`src/rtl/vend_pkg.sv`:
```
`default_nettype none
// ============================================================================
// Module      : vend_pkg
// Description : Shared encodings for the coffee dispense sequencer: recipe
//               codes, sequencer states, timer width and phase ordering.
//               Optional feature macro used elsewhere: CUP_SENSE_EN.
// Revision    : 1.0 - initial release
// ============================================================================
package vend_pkg;

    localparam int TMR_W = 8;

    localparam logic [1:0] RCP_BLACK       = 2'b00;
    localparam logic [1:0] RCP_CREAM       = 2'b01;
    localparam logic [1:0] RCP_CREAM_SUGAR = 2'b10;
    localparam logic [1:0] RCP_ILLEGAL     = 2'b11;

    typedef enum logic [2:0] {
        ST_IDLE   = 3'd0,
        ST_WATER  = 3'd1,
        ST_COFFEE = 3'd2,
        ST_CREAM  = 3'd3,
        ST_SUGAR  = 3'd4,
        ST_GAP    = 3'd5,
        ST_DONE   = 3'd6
    } seq_state_t;

    // Valve phase that follows the given one for a latched recipe; ST_DONE
    // means the current phase was the last one.
    function automatic seq_state_t phase_after(seq_state_t cur, logic [1:0] rcp);
        seq_state_t nxt;
        nxt = ST_DONE;
        case (cur)
            ST_WATER:  nxt = ST_COFFEE;
            ST_COFFEE: nxt = (rcp != RCP_BLACK) ? ST_CREAM : ST_DONE;
            ST_CREAM:  nxt = (rcp == RCP_CREAM_SUGAR) ? ST_SUGAR : ST_DONE;
            default:   nxt = ST_DONE;
        endcase
        return nxt;
    endfunction

endpackage
`default_nettype wire

```
`src/rtl/dispense_sequencer_if.sv`:
```
`default_nettype none
// ============================================================================
// Module      : dispense_sequencer_if
// Description : Request/status/valve bundle between the vending controller
//               (master) and the dispense sequencer (slave). Cup_Present
//               exists only when CUP_SENSE_EN is defined.
// Revision    : 1.0 - initial release
// ============================================================================
interface dispense_sequencer_if;
    logic       Start;
    logic [1:0] Recipe;
    logic       Abort;
`ifdef CUP_SENSE_EN
    logic       Cup_Present;
`endif
    logic       Busy;
    logic       Done;
    logic       Reject;
    logic       Valve_Water;
    logic       Valve_Coffee;
    logic       Valve_Cream;
    logic       Valve_Sugar;

    modport master (
`ifdef CUP_SENSE_EN
        output Cup_Present,
`endif
        output Start, Recipe, Abort,
        input  Busy, Done, Reject,
        input  Valve_Water, Valve_Coffee, Valve_Cream, Valve_Sugar
    );

    modport slave (
`ifdef CUP_SENSE_EN
        input  Cup_Present,
`endif
        input  Start, Recipe, Abort,
        output Busy, Done, Reject,
        output Valve_Water, Valve_Coffee, Valve_Cream, Valve_Sugar
    );
endinterface
`default_nettype wire

```
`src/rtl/dispense_sequencer_phase_timer.sv`:
```
`default_nettype none
// ============================================================================
// Module      : phase_timer
// Description : Load/decrement down-counter that times one valve or gap
//               phase; Expired flags a count of zero.
// Revision    : 1.0 - initial release
// ============================================================================
module phase_timer (
    input  logic                       Clock,
    input  logic                       nReset,
    input  logic                       Load,
    input  logic [vend_pkg::TMR_W-1:0] Value,
    output logic                       Expired
);
    import vend_pkg::*;

    logic [TMR_W-1:0] count;

    // Load on phase entry, otherwise count down and rest at zero
    always_ff @(posedge Clock or negedge nReset) begin
        if (!nReset) begin
            count <= '0;
        end else if (Load) begin
            count <= Value;
        end else if (count != '0) begin
            count <= count - 1'b1;
        end
    end

    assign Expired = (count == '0);

endmodule
`default_nettype wire

```
`src/rtl/dispense_sequencer.sv`:
```
`default_nettype none
// ============================================================================
// Module      : dispense_sequencer
// Description : Runs the Water/Coffee/Cream/Sugar valves one at a time for
//               programmed cycle counts with an optional idle gap between
//               phases. Reports Busy/Done/Reject and honours Abort.
//               Optional feature: CUP_SENSE_EN (cup presence interlock).
// Revision    : 1.0 - initial release
// ============================================================================
module dispense_sequencer #(
    parameter int WATER_CYC  = 4,
    parameter int COFFEE_CYC = 3,
    parameter int CREAM_CYC  = 2,
    parameter int SUGAR_CYC  = 2,
    parameter int GAP_CYC    = 1
) (
    input  logic                 Clock,
    input  logic                 nReset,
    dispense_sequencer_if.slave  bus
);
    import vend_pkg::*;

    seq_state_t       state, state_nxt;
    seq_state_t       resume, resume_nxt;
    seq_state_t       follow;
    logic [1:0]       recipe, recipe_nxt;
    logic             reject, reject_nxt;
    logic             load;
    logic [TMR_W-1:0] load_val;
    logic             expired;
    logic             stop;
    logic             cup_ok;

`ifdef CUP_SENSE_EN
    // A cup lifted mid-drink stops the sequence exactly like Abort
    assign cup_ok = bus.Cup_Present;
    assign stop   = bus.Abort | ~bus.Cup_Present;
`else
    assign cup_ok = 1'b1;
    assign stop   = bus.Abort;
`endif

    // Timer reload value for a phase: N-1 so the phase lasts exactly N cycles
    function automatic logic [TMR_W-1:0] phase_load(seq_state_t s);
        logic [TMR_W-1:0] v;
        v = '0;
        case (s)
            ST_WATER:  v = TMR_W'(WATER_CYC - 1);
            ST_COFFEE: v = TMR_W'(COFFEE_CYC - 1);
            ST_CREAM:  v = TMR_W'(CREAM_CYC - 1);
            ST_SUGAR:  v = TMR_W'(SUGAR_CYC - 1);
            ST_GAP:    v = TMR_W'(GAP_CYC - 1);
            default:   v = '0;
        endcase
        return v;
    endfunction

    assign follow = phase_after(state, recipe);

    phase_timer u_timer (
        .Clock   (Clock),
        .nReset  (nReset),
        .Load    (load),
        .Value   (load_val),
        .Expired (expired)
    );

    // Next-state, timer reload and reject decision
    always_comb begin
        state_nxt  = state;
        resume_nxt = resume;
        recipe_nxt = recipe;
        reject_nxt = 1'b0;
        load       = 1'b0;
        load_val   = '0;
        case (state)
            ST_IDLE: begin
                // Abort alongside Start suppresses both acceptance and Reject
                if (bus.Start && !bus.Abort) begin
                    if ((bus.Recipe == RCP_ILLEGAL) || !cup_ok) begin
                        reject_nxt = 1'b1;
                    end else begin
                        state_nxt  = ST_WATER;
                        recipe_nxt = bus.Recipe;
                        load       = 1'b1;
                        load_val   = phase_load(ST_WATER);
                    end
                end
            end
            ST_GAP: begin
                if (stop) begin
                    state_nxt = ST_IDLE;
                end else if (expired) begin
                    state_nxt = resume;
                    load      = 1'b1;
                    load_val  = phase_load(resume);
                end
            end
            ST_DONE: begin
                state_nxt = ST_IDLE;
            end
            default: begin
                if (stop) begin
                    state_nxt = ST_IDLE;
                end else if (expired) begin
                    if (follow == ST_DONE) begin
                        state_nxt = ST_DONE;
                    end else if (GAP_CYC > 0) begin
                        state_nxt  = ST_GAP;
                        resume_nxt = follow;
                        load       = 1'b1;
                        load_val   = phase_load(ST_GAP);
                    end else begin
                        state_nxt = follow;
                        load      = 1'b1;
                        load_val  = phase_load(follow);
                    end
                end
            end
        endcase
    end

    // State, pending phase, latched recipe and Reject pulse registers
    always_ff @(posedge Clock or negedge nReset) begin
        if (!nReset) begin
            state  <= ST_IDLE;
            resume <= ST_IDLE;
            recipe <= RCP_BLACK;
            reject <= 1'b0;
        end else begin
            state  <= state_nxt;
            resume <= resume_nxt;
            recipe <= recipe_nxt;
            reject <= reject_nxt;
        end
    end

    assign bus.Busy         = (state != ST_IDLE);
    assign bus.Done         = (state == ST_DONE);
    assign bus.Reject       = reject;
    assign bus.Valve_Water  = (state == ST_WATER);
    assign bus.Valve_Coffee = (state == ST_COFFEE);
    assign bus.Valve_Cream  = (state == ST_CREAM);
    assign bus.Valve_Sugar  = (state == ST_SUGAR);

endmodule
`default_nettype wire

```
`src/flat_wrapper.sv`:
```
// flat-port wrapper written by rule: the top's interface ports become plain ports
module dispense_sequencer_flat import vend_pkg::*;
#(
    parameter int WATER_CYC  = 4,
    parameter int COFFEE_CYC = 3,
    parameter int CREAM_CYC  = 2,
    parameter int SUGAR_CYC  = 2,
    parameter int GAP_CYC    = 1
)
  (Clock, nReset, bus_Start, bus_Recipe, bus_Abort, bus_Busy, bus_Done, bus_Reject, bus_Valve_Water, bus_Valve_Coffee, bus_Valve_Cream, bus_Valve_Sugar);
  dispense_sequencer_if bus_i ();
  input  logic Clock;
  input  logic nReset;
  input wire logic [$bits(bus_i.Start)-1:0] bus_Start;
  input wire logic [$bits(bus_i.Recipe)-1:0] bus_Recipe;
  input wire logic [$bits(bus_i.Abort)-1:0] bus_Abort;
  output wire logic [$bits(bus_i.Busy)-1:0] bus_Busy;
  output wire logic [$bits(bus_i.Done)-1:0] bus_Done;
  output wire logic [$bits(bus_i.Reject)-1:0] bus_Reject;
  output wire logic [$bits(bus_i.Valve_Water)-1:0] bus_Valve_Water;
  output wire logic [$bits(bus_i.Valve_Coffee)-1:0] bus_Valve_Coffee;
  output wire logic [$bits(bus_i.Valve_Cream)-1:0] bus_Valve_Cream;
  output wire logic [$bits(bus_i.Valve_Sugar)-1:0] bus_Valve_Sugar;
  assign bus_i.Start = bus_Start;
  assign bus_i.Recipe = bus_Recipe;
  assign bus_i.Abort = bus_Abort;
  assign bus_Busy = bus_i.Busy;
  assign bus_Done = bus_i.Done;
  assign bus_Reject = bus_i.Reject;
  assign bus_Valve_Water = bus_i.Valve_Water;
  assign bus_Valve_Coffee = bus_i.Valve_Coffee;
  assign bus_Valve_Cream = bus_i.Valve_Cream;
  assign bus_Valve_Sugar = bus_i.Valve_Sugar;
  dispense_sequencer #(.WATER_CYC(WATER_CYC), .COFFEE_CYC(COFFEE_CYC), .CREAM_CYC(CREAM_CYC), .SUGAR_CYC(SUGAR_CYC), .GAP_CYC(GAP_CYC)) u_core (.Clock(Clock), .nReset(nReset), .bus(bus_i));
endmodule
```
`config.mk`:
```
export PLATFORM = ihp-sg13g2
export DESIGN_NAME = dispense_sequencer_flat
export DESIGN_NICKNAME = d
export VERILOG_FILES = /design/src/rtl/vend_pkg.sv /design/src/rtl/dispense_sequencer_if.sv /design/src/rtl/dispense_sequencer_phase_timer.sv /design/src/rtl/dispense_sequencer.sv /design/src/flat_wrapper.sv
export SDC_FILE = /design/constraint.sdc
export NUM_CORES = 1
export LEC_CHECK = 0
export ABC_AREA = 1
export BUFFER_PORTS_ARGS = -buffer_cell sg13g2_buf_4
export CORE_AREA = 18 18 81 84
export DETAILED_ROUTE_END_ITERATION = 12
export DIE_AREA = 0 0 99 102
export PLACE_DENSITY = 0.78
export SLEW_MARGIN = 20
export SYNTH_ARGS = -nofsm -noshare
export SYNTH_HDL_FRONTEND = slang
export SYNTH_SLANG_ARGS = --single-unit
```
`constraint.sdc`:
```
create_clock -name Clock -period 1.1 [get_ports Clock]
set_input_delay 0.055 -clock Clock [delete_from_list [all_inputs] [get_ports Clock]]
set_output_delay 0.055 -clock Clock [all_outputs]
set_load 0.01 [all_outputs]
```
# Word level (Yosys, flattened, before mapping)
# Cells that the tools add are included.
totals:
  regBits: 17
  wordCells: 70
op_classes:
  n_addsub: 1
  n_eq_ne: 16
  n_mux: 30
  bitwise: 4
  n_reduce_logical: 14
ops:
  columns: ["operator", "n"]
  rows:
  - ["$mux W8", 5]
  - ["$mux W3", 7]
  - ["$pmux W3 S3", 2]
  - ["$pmux W8 S2", 1]
  - ["$eq A3 B3 Y1 const B", 5]
  - ["$eq A3 B2 Y1 const B", 4]
  - ["$mux W1", 10]
  - ["$logic_not A8 Y1", 1]
  - ["$reduce_and A4 Y1", 2]
  - ["$reduce_bool A8 Y1", 1]
  - ["$sub A8 B1 Y8 const B", 1]
  - ["$eq A3 B1 Y1 const B", 2]
  - ["$mux W2", 3]
  - ["$pmux W2 S3", 1]
  - ["$eq A2 B2 Y1 const B", 2]
  - ["$not A1 Y1", 4]
  - ["$reduce_bool A2 Y1", 2]
  - ["$reduce_bool A4 Y1", 1]
  - ["$logic_not A3 Y1", 1]
  - ["$ne A3 B2 Y1 const B", 1]
  - ["$pmux W1 S3", 1]
  - ["$reduce_and A3 Y1", 1]
  - ["$reduce_bool A3 Y1", 1]
  - ["$reduce_or A3 Y1", 1]
  - ["other kinds (5)", 5]

# Logic depth before layout (Yosys ltp)
# Gate-level depths: netlist of run 1.
logic_depth:
  ltp_word: 9
  mapped_depth: 9
  ltp_nobuf: 9

# Modules after synthesis
# A second synthesis of run 1 with hierarchy kept.
unflattened:
  hier_cells: 156
  hier_area_um2: 1945.0
modules_own_cells:
  columns: ["mod", "instances", "cells_per_inst", "area_each_um2"]
  rows:
  - ["dispense_sequencer", 1, 94, 1123.1]
  - ["phase_timer", 1, 62, 821.9]

# Worst setup path before layout of run 1
# No wires, ideal clock.
synth_path:
  path_type: "register to register"
  from: "register u_core.u_timer.count[1]"
  to: "register u_core.u_timer.count[4]"
  setup_ns: 0.131
  arrival_time_ns: 0.951
  required_time_ns: 0.969
  setup_slack_ns: 0.018
  path_stages_with_launch: 8
  cell_sequence: "dfrbpq_1 nor2_2 nand3_1 nor3_2 nand3_1 buf_4 nand3_1 nor3_1"
synth_between:
  elab_chain_cells: 5
  word_cells_on_any_way: 11
synth_lines:
  columns: ["element", "line_no", "rtl"]
  rows:
  - ["from (decl)", "dispense_sequencer_phase_timer.sv:17", "logic [TMR_W-1:0] count;"]
  - ["from (signal assigned)", "dispense_sequencer_phase_timer.sv:24", "count <= Value;"]
  - ["from (signal assigned)", "dispense_sequencer_phase_timer.sv:26", "count <= count - 1'b1;"]
  - ["parallel branches: the longest is 5 deep, another holds $sub A8 B1 Y8", null, null]
# Parallel ways; which one is timed is not known. The select of a mux whose other input is x is not followed.
# A chain may end at the register's enable or synchronous reset.

# Worst setup path after layout of run 1
layout_path:
  from: "register u_core.u_timer.count[0]"
  to: "register u_core.u_timer.count[1]"
layout_between:
  elab_chain_cells: 5
  word_cells_on_any_way: 14
layout_lines:
  columns: ["element"]
  rows:
  - ["parallel branches: the longest is 5 deep, another holds $sub A8 B1 Y8"]
# Parallel ways; which one is timed is not known. The select of a mux whose other input is x is not followed.

==> results.py, run 1 <==
metrics = {
    "run_status": {
        "outcome": "finished, violations left",
        "violations": "negative setup slack",
    },
    "sta": {
        "slew_headroom_pct": 91.2,
        "clock-skew-final_ns": 0.00511,
        "setup_slack_ns": -0.0316,
        "rsz0062_at_grt": "yes",
        "drv_fanout": 0,
        "period_minus_slack_ns": 1.13,
        "clock.fmax_mhz": 884,
        "finalSetupViolCount": 11,
        "finalCritPeriodShare_pct": 103,
        "slew_viol_final": 0,
        "tns_ns": -0.173,
        "hold_viol": 0,
        "tightest_slew_ns": 0.221,
    },
    "yosys": {
        "ys_seq_area_share_pct": 48.4,
        "synth_seq_cells": 17,
        "netlist_area_sq_um": 1720,
        "synth_cell_types": 20,
        "ys.flop_type": "dfrbpq_1",
        "syn_area_per_cell_sq_um": 13.8,
        "synthesis.nets": 131,
        "syn_inst": 125,
        "yosys_warnings": 1,
    },
    "global_route": {
        "grt_pass1_wl_um": 5770,
        "grt_pass1_vias": 971,
        "grt-ovfl-total": 0,
        "antenna_found_initial": 0,
        "grt_max_degree": 9,
        "groute.usage.overall_pct": 5.16,
    },
    "clock_network": {
        "root_buffer": "buf_2",
        "ctsHtreeMaxLevel": 2,
        "clk_latency_ns": 0.18,
        "cts_tree": "done",
        "clockBufferDepth": 2,
        "clk_pin_slew_worst_paths_ns": 0.06,
        "clock-sinks": 17,
        "hold_buffers": 0,
        "cts_buffers": 5,
    },
    "floorplan": {
        "die_w_um": 99,
        "die_area_sq_um": 10100,
        "die_height_um": 102,
        "initial_utilization_pct": 42.9,
        "core.rowCount": 17,
        "ios": 13,
        "tap_cells": 0,
        "core_sq_um": 4010,
    },
    "detailed_routing": {
        "ant_nets": 0,
        "wl_metal2_um": 1860,
        "first_pass_iters": 4,
        "drt_iter0_drc": 120,
        "wl_metal3_um": 1340,
        "via_per_inst": 5.73,
        "vias": 1009,
        "wl_um": 3520,
        "wl_per_cell_um": 20.0,
        "drc": 0,
        "wl_metal4_um": 320,
    },
    "placed_design": {
        "hpwl_um": 2650,
        "portBuffers": 12,
        "placed_area_sq_um": 2040,
        "preCtsSetupSlack_ns": -0.0558,
        "gp_congestion": 0.499,
    },
    "setup_path": {
        "critPathKind": "reg2reg",
        "crit_path_start_kind": "flip-flop",
        "critical_path.top_delay_family": "simple AND/OR/NAND/NOR gates",
        "reg2reg_slack_ns": -0.03,
        "cpMaxStageDelayCell": "dfrbpq_2",
        "r2r-start": "u_core.u_timer.count[0]$_DFFE_PN0P_",
        "worst-path-stages": 8,
        "r2r-end": "u_core.u_timer.count[1]$_DFFE_PN0P_",
        "crit_arrival_ns": 1.20,
        "worst-path-buf-inv": 3,
        "required_ns": 1.17,
        "cp_slowest_stage_delay_ns": 0.20,
        "cp_max_fo": 4,
        "cp-endpoint": "u_core.u_timer.count[1]$_DFFE_PN0P_",
        "cp-end-kind": "flip-flop",
        "crit_start": "u_core.u_timer.count[0]$_DFFE_PN0P_",
        "worstPathCellList": "nor2_2 > nand3_1 > nor3_2 > buf_2 > buf_1 > nand4_1 > inv_1 > a21oi_1",
        "reg2reg_depth": 8,
    },
    "min_path": {
        "hold_path_class": "in2reg",
    },
    "final_layout": {
        "nNetsFinal": 181,
        "fillCellCount": 229,
        "drive_gt1_share_pct": 23.3,
        "area_delta_synth_final_pct": 31.7,
        "final_common_cell": "buf_1",
        "utilization_pct": 56.6,
        "n_antenna_cell": 0,
        "fin_area_sq_um": 2270,
        "regArea_sq_um": 842,
        "multi_input_area_sq_um": 820,
        "final_cell_mix": "buf_1, inv_1, nand2_1",
    },
    "pwr": {
        "peakVddDrop_uv": 5970,
        "p_per_area_nw_per_um2": 1090,
        "p_leak_nw": 121,
    },
    "flow_run": {
        "drv_cap": 0,
    },
}
-- where the power goes --
group          internal [mW]  switching (mW)
clock                 0.0984           0.140
sequential              1.17           0.109
combinational          0.453           0.510
-- metal layers --
layer	vias up	global-route usage [%]	part of all wire [%]
Metal1	524	-	-
Metal2	429	13.7	53
Metal3	56	7.28	38
Metal5	-	0	0
Metal4	0	0.376	9.1
-- area by class of cell --
type	count	area share, %
clock inverter	3	0.720
clock buffer	5	2.00
sequential	17	37.1
multi-input combinational	87	36.2
inverter	19	4.64
timing repair buffer	45	19.4
-- worst min-delay path, stage by stage --
cell and delay, ns:
buf_4 0.06, nand2_1 0.04, nor2_1 0.04
-- through the flow --
step | total power, mW | instances | hold slack [ns]
floorplan | 1.76 | 125 | 0.152
global placement | 2.04 | 156 | 0.232
detailed placement | 2.09 | 156 | 0.235
CTS | 2.40 | 174 | 0.0359
global route | 2.65 | 176 | 0.0264
finish | 2.48 | 176 | 0.0396
-- Yosys cell counts (all sizes together), types with 2 or more instances --
cell | n | share of area, %
xnor2 | 2 | 1.7
nor2 | 13 | 5.7
nand2 | 23 | 9.7
a21oi | 12 | 6.3
nand3 | 11 | 5.8
o21ai | 8 | 4.2
inv | 19 | 6.0
dfrbpq | 17 | 48
buf | 2 | 1.3
nand4 | 2 | 1.3
nand2b | 2 | 1.1
nor3 | 9 | 5.2
-- flip-flops by register name (all words and copies together), names as in the netlist --
register	cells
u_core.recipe	2
u_core.bus.Reject	1
u_core.state	3
u_core.u_timer.count	8
u_core.resume	3
-- cell families after synthesis --
group,after synthesis,synth area share (%)
simple gates,63,30.2
mux,1,1.05
buf+inv,21,7.27
xor+xnor,3,2.53
flops,17,48.4
compound gates,20,10.5
-- how the worst min path moves through the flow --
stage	startpoint	end	slack (ns)	cells past startpoint
4_1_cts	bus_Recipe[0]	u_core.bus.Reject$_DFF_PN0_	0.04	3
2_1_floorplan	nReset	u_core.bus.Reject$_DFF_PN0_	0.15	0
3_5_place_dp	bus_Recipe[0]	u_core.bus.Reject$_DFF_PN0_	0.24	3
3_3_place_gp	bus_Recipe[0]	u_core.bus.Reject$_DFF_PN0_	0.23	3
6_report	bus_Recipe[0]	u_core.bus.Reject$_DFF_PN0_	0.04	3
5_1_grt	nReset	u_core.bus.Reject$_DFF_PN0_	0.03	1
-- repair_timing --
item,4_1_cts,5_1_grt
setup buffers,11,2
pin swaps,3,5
resized for setup,10,10
setup endpoints to repair,13,13
hold endpoints to repair,0,0
No activity file was read; power rests on OpenSTA's default activity.
==> run 2: changes to the inputs <==
==> constraint.sdc (replaced) <==
create_clock -name Clock -period 1.1 [get_ports Clock]
set_input_delay 0.33 -clock Clock [delete_from_list [all_inputs] [get_ports Clock]]
set_output_delay 0.33 -clock Clock [all_outputs]
set_load 0.01 [all_outputs]
==> results.py, run 2 (synthesized netlist as in run 1, its figures left out) <==
metrics = {
    "run_status": {
        "outcome": "finished, violations left",
        "violations": "negative setup slack",
    },
    "sta": {
        "tns_ns": -0.0673,
        "drv_fanout": 0,
        "finalSetupViolCount": 6,
        "hold_viol": 0,
        "clock-skew-final_ns": 0.0104,
        "finalCritPeriodShare_pct": 103,
        "slew_headroom_pct": 91.0,
        "rsz0062_at_grt": "yes",
        "tightest_slew_ns": 0.225,
        "clock.fmax_mhz": 885,
        "slew_viol_final": 0,
        "setup_slack_ns": -0.0297,
        "period_minus_slack_ns": 1.13,
    },
    "clock_network": {
        "hold_buffers": 0,
        "clock-sinks": 17,
        "cts_tree": "done",
        "root_buffer": "buf_2",
        "clockBufferDepth": 2,
        "ctsHtreeMaxLevel": 2,
        "clk_latency_ns": 0.19,
        "cts_buffers": 5,
        "clk_pin_slew_worst_paths_ns": 0.06,
    },
    "placed_design": {
        "portBuffers": 12,
        "hpwl_um": 2470,
        "gp_congestion": 0.494,
        "dp.cells": 156,
        "placed_area_sq_um": 2030,
    },
    "pwr": {
        "p_per_area_nw_per_um2": 1140,
        "peakVddDrop_uv": 12500,
        "p_leak_nw": 119,
    },
    "floorplan": {
        "core.rowCount": 17,
        "ios": 13,
        "tap_cells": 0,
        "die_area_sq_um": 10100,
        "core_sq_um": 4010,
        "die_height_um": 102,
        "initial_utilization_pct": 42.9,
        "die_w_um": 99,
    },
    "final_layout": {
        "n_antenna_cell": 0,
        "largest_reg_flops": 8,
        "regMostFlops": "u_core.u_timer.count",
        "instances_no_fill": 179,
        "largestRegisters": "u_core.u_timer.count x8, u_core.resume x3, u_core.state x3",
        "drive_gt1_share_pct": 28.5,
        "fin_area_sq_um": 2370,
        "final_cell_mix": "buf_1, nand2_1, inv_1",
        "nNetsFinal": 184,
        "final_common_cell": "buf_1",
        "utilization_pct": 59.0,
        "area_delta_synth_final_pct": 37.5,
    },
    "detailed_routing": {
        "ant_nets": 0,
        "first_pass_iters": 4,
        "via_per_inst": 5.91,
        "vias": 1058,
        "wl_per_cell_um": 21.6,
        "wl_um": 3870,
        "drc": 0,
        "drt_iter0_drc": 150,
    },
    "setup_path": {
        "crit_start": "u_core.u_timer.count[0]$_DFFE_PN0P_",
        "critPathKind": "reg2reg",
        "cp_max_fo": 5,
        "r2r-start": "u_core.u_timer.count[0]$_DFFE_PN0P_",
        "required_ns": 1.18,
        "cp-end-kind": "flip-flop",
        "crit_arrival_ns": 1.21,
        "crit_path_start_kind": "flip-flop",
    },
    "flow_run": {
        "drv_cap": 0,
    },
    "global_route": {
        "antenna_found_initial": 0,
        "grt_pass1_vias": 967,
        "groute.usage.overall_pct": 4.99,
        "grt_max_degree": 9,
        "grt_pass1_wl_um": 5470,
        "grt-ovfl-total": 0,
    },
    "min_path": {
        "hold_path_class": "reg2reg",
        "min_from": "u_core.u_timer.count[7]$_DFFE_PN0P_",
    },
}
[run 2: metrics by stage]
step / power [mW] / setup WS [ns] / hold slack (ns)
2_1_floorplan: 1.76 / 0.0184 / 0.267
3_5_place_dp: 2.08 / -0.0584 / 0.280
5_1_grt: 2.87 / -0.0879 / 0.305
6_report: 2.70 / -0.0297 / 0.296
3_3_place_gp: 2.05 / -0.0420 / 0.279
4_1_cts: 2.44 / -0.0117 / 0.296
[run 2: report_power, final]
part           switching, mW  internal, mW  total [mW]
Clock                  0.147        0.0986       0.246
Combinational          0.565         0.588        1.15
Sequential             0.133          1.17        1.30
Total                  0.845          1.86        2.70
[run 2: layer usage]
layer   wire [um]  vias up  global-route usage (%)
Metal1          -      529                       -
Metal2       2080      473                    13.2
Metal3       1450       54                    7.06
Metal4        334        2                   0.376
Metal5          0        -                       0
[run 2: cell type report]
type                            instances  area (sq um)
Inverter                               19           125
Clock inverter                          3          16.3
Timing Repair Buffer                   48           523
Multi-Input combinational cell         87           815
Clock buffer                            5          45.4
Sequential cell                        17           844
Fill cell                             213          1640
[run 2: path summary, 6_finish.rpt]
kind	to	slack [ns]	cells after the start
worst max-delay path	u_core.resume[1]$_DFFE_PN0P_	-0.03	7
worst min-delay path	u_core.u_timer.count[7]$_DFFE_PN0P_	0.30	2
worst max register to register	u_core.resume[1]$_DFFE_PN0P_	-0.03	7
worst min register to register	u_core.u_timer.count[7]$_DFFE_PN0P_	0.30	2
max in group asynchronous	u_core.state[2]$_DFFE_PN0P_	0.53	2
min in group asynchronous	u_core.resume[0]$_DFFE_PN0P_	0.33	1
[run 2: what timing repair did]
action	in CTS	in global routing
resized for setup	14	23
setup buffers	6	9
pin swaps	0	8
endpoints found under the setup margin	9	19
[run 2: worst max-delay path, cell delays in order, from the launching register on]
cell and delay [ns]:
dfrbpq_2 0.20, nor2_2 0.06, nand3_1 0.12, nor3_2 0.14
buf_1 0.11, nand3_1 0.12, buf_2 0.13, mux2_1 0.13
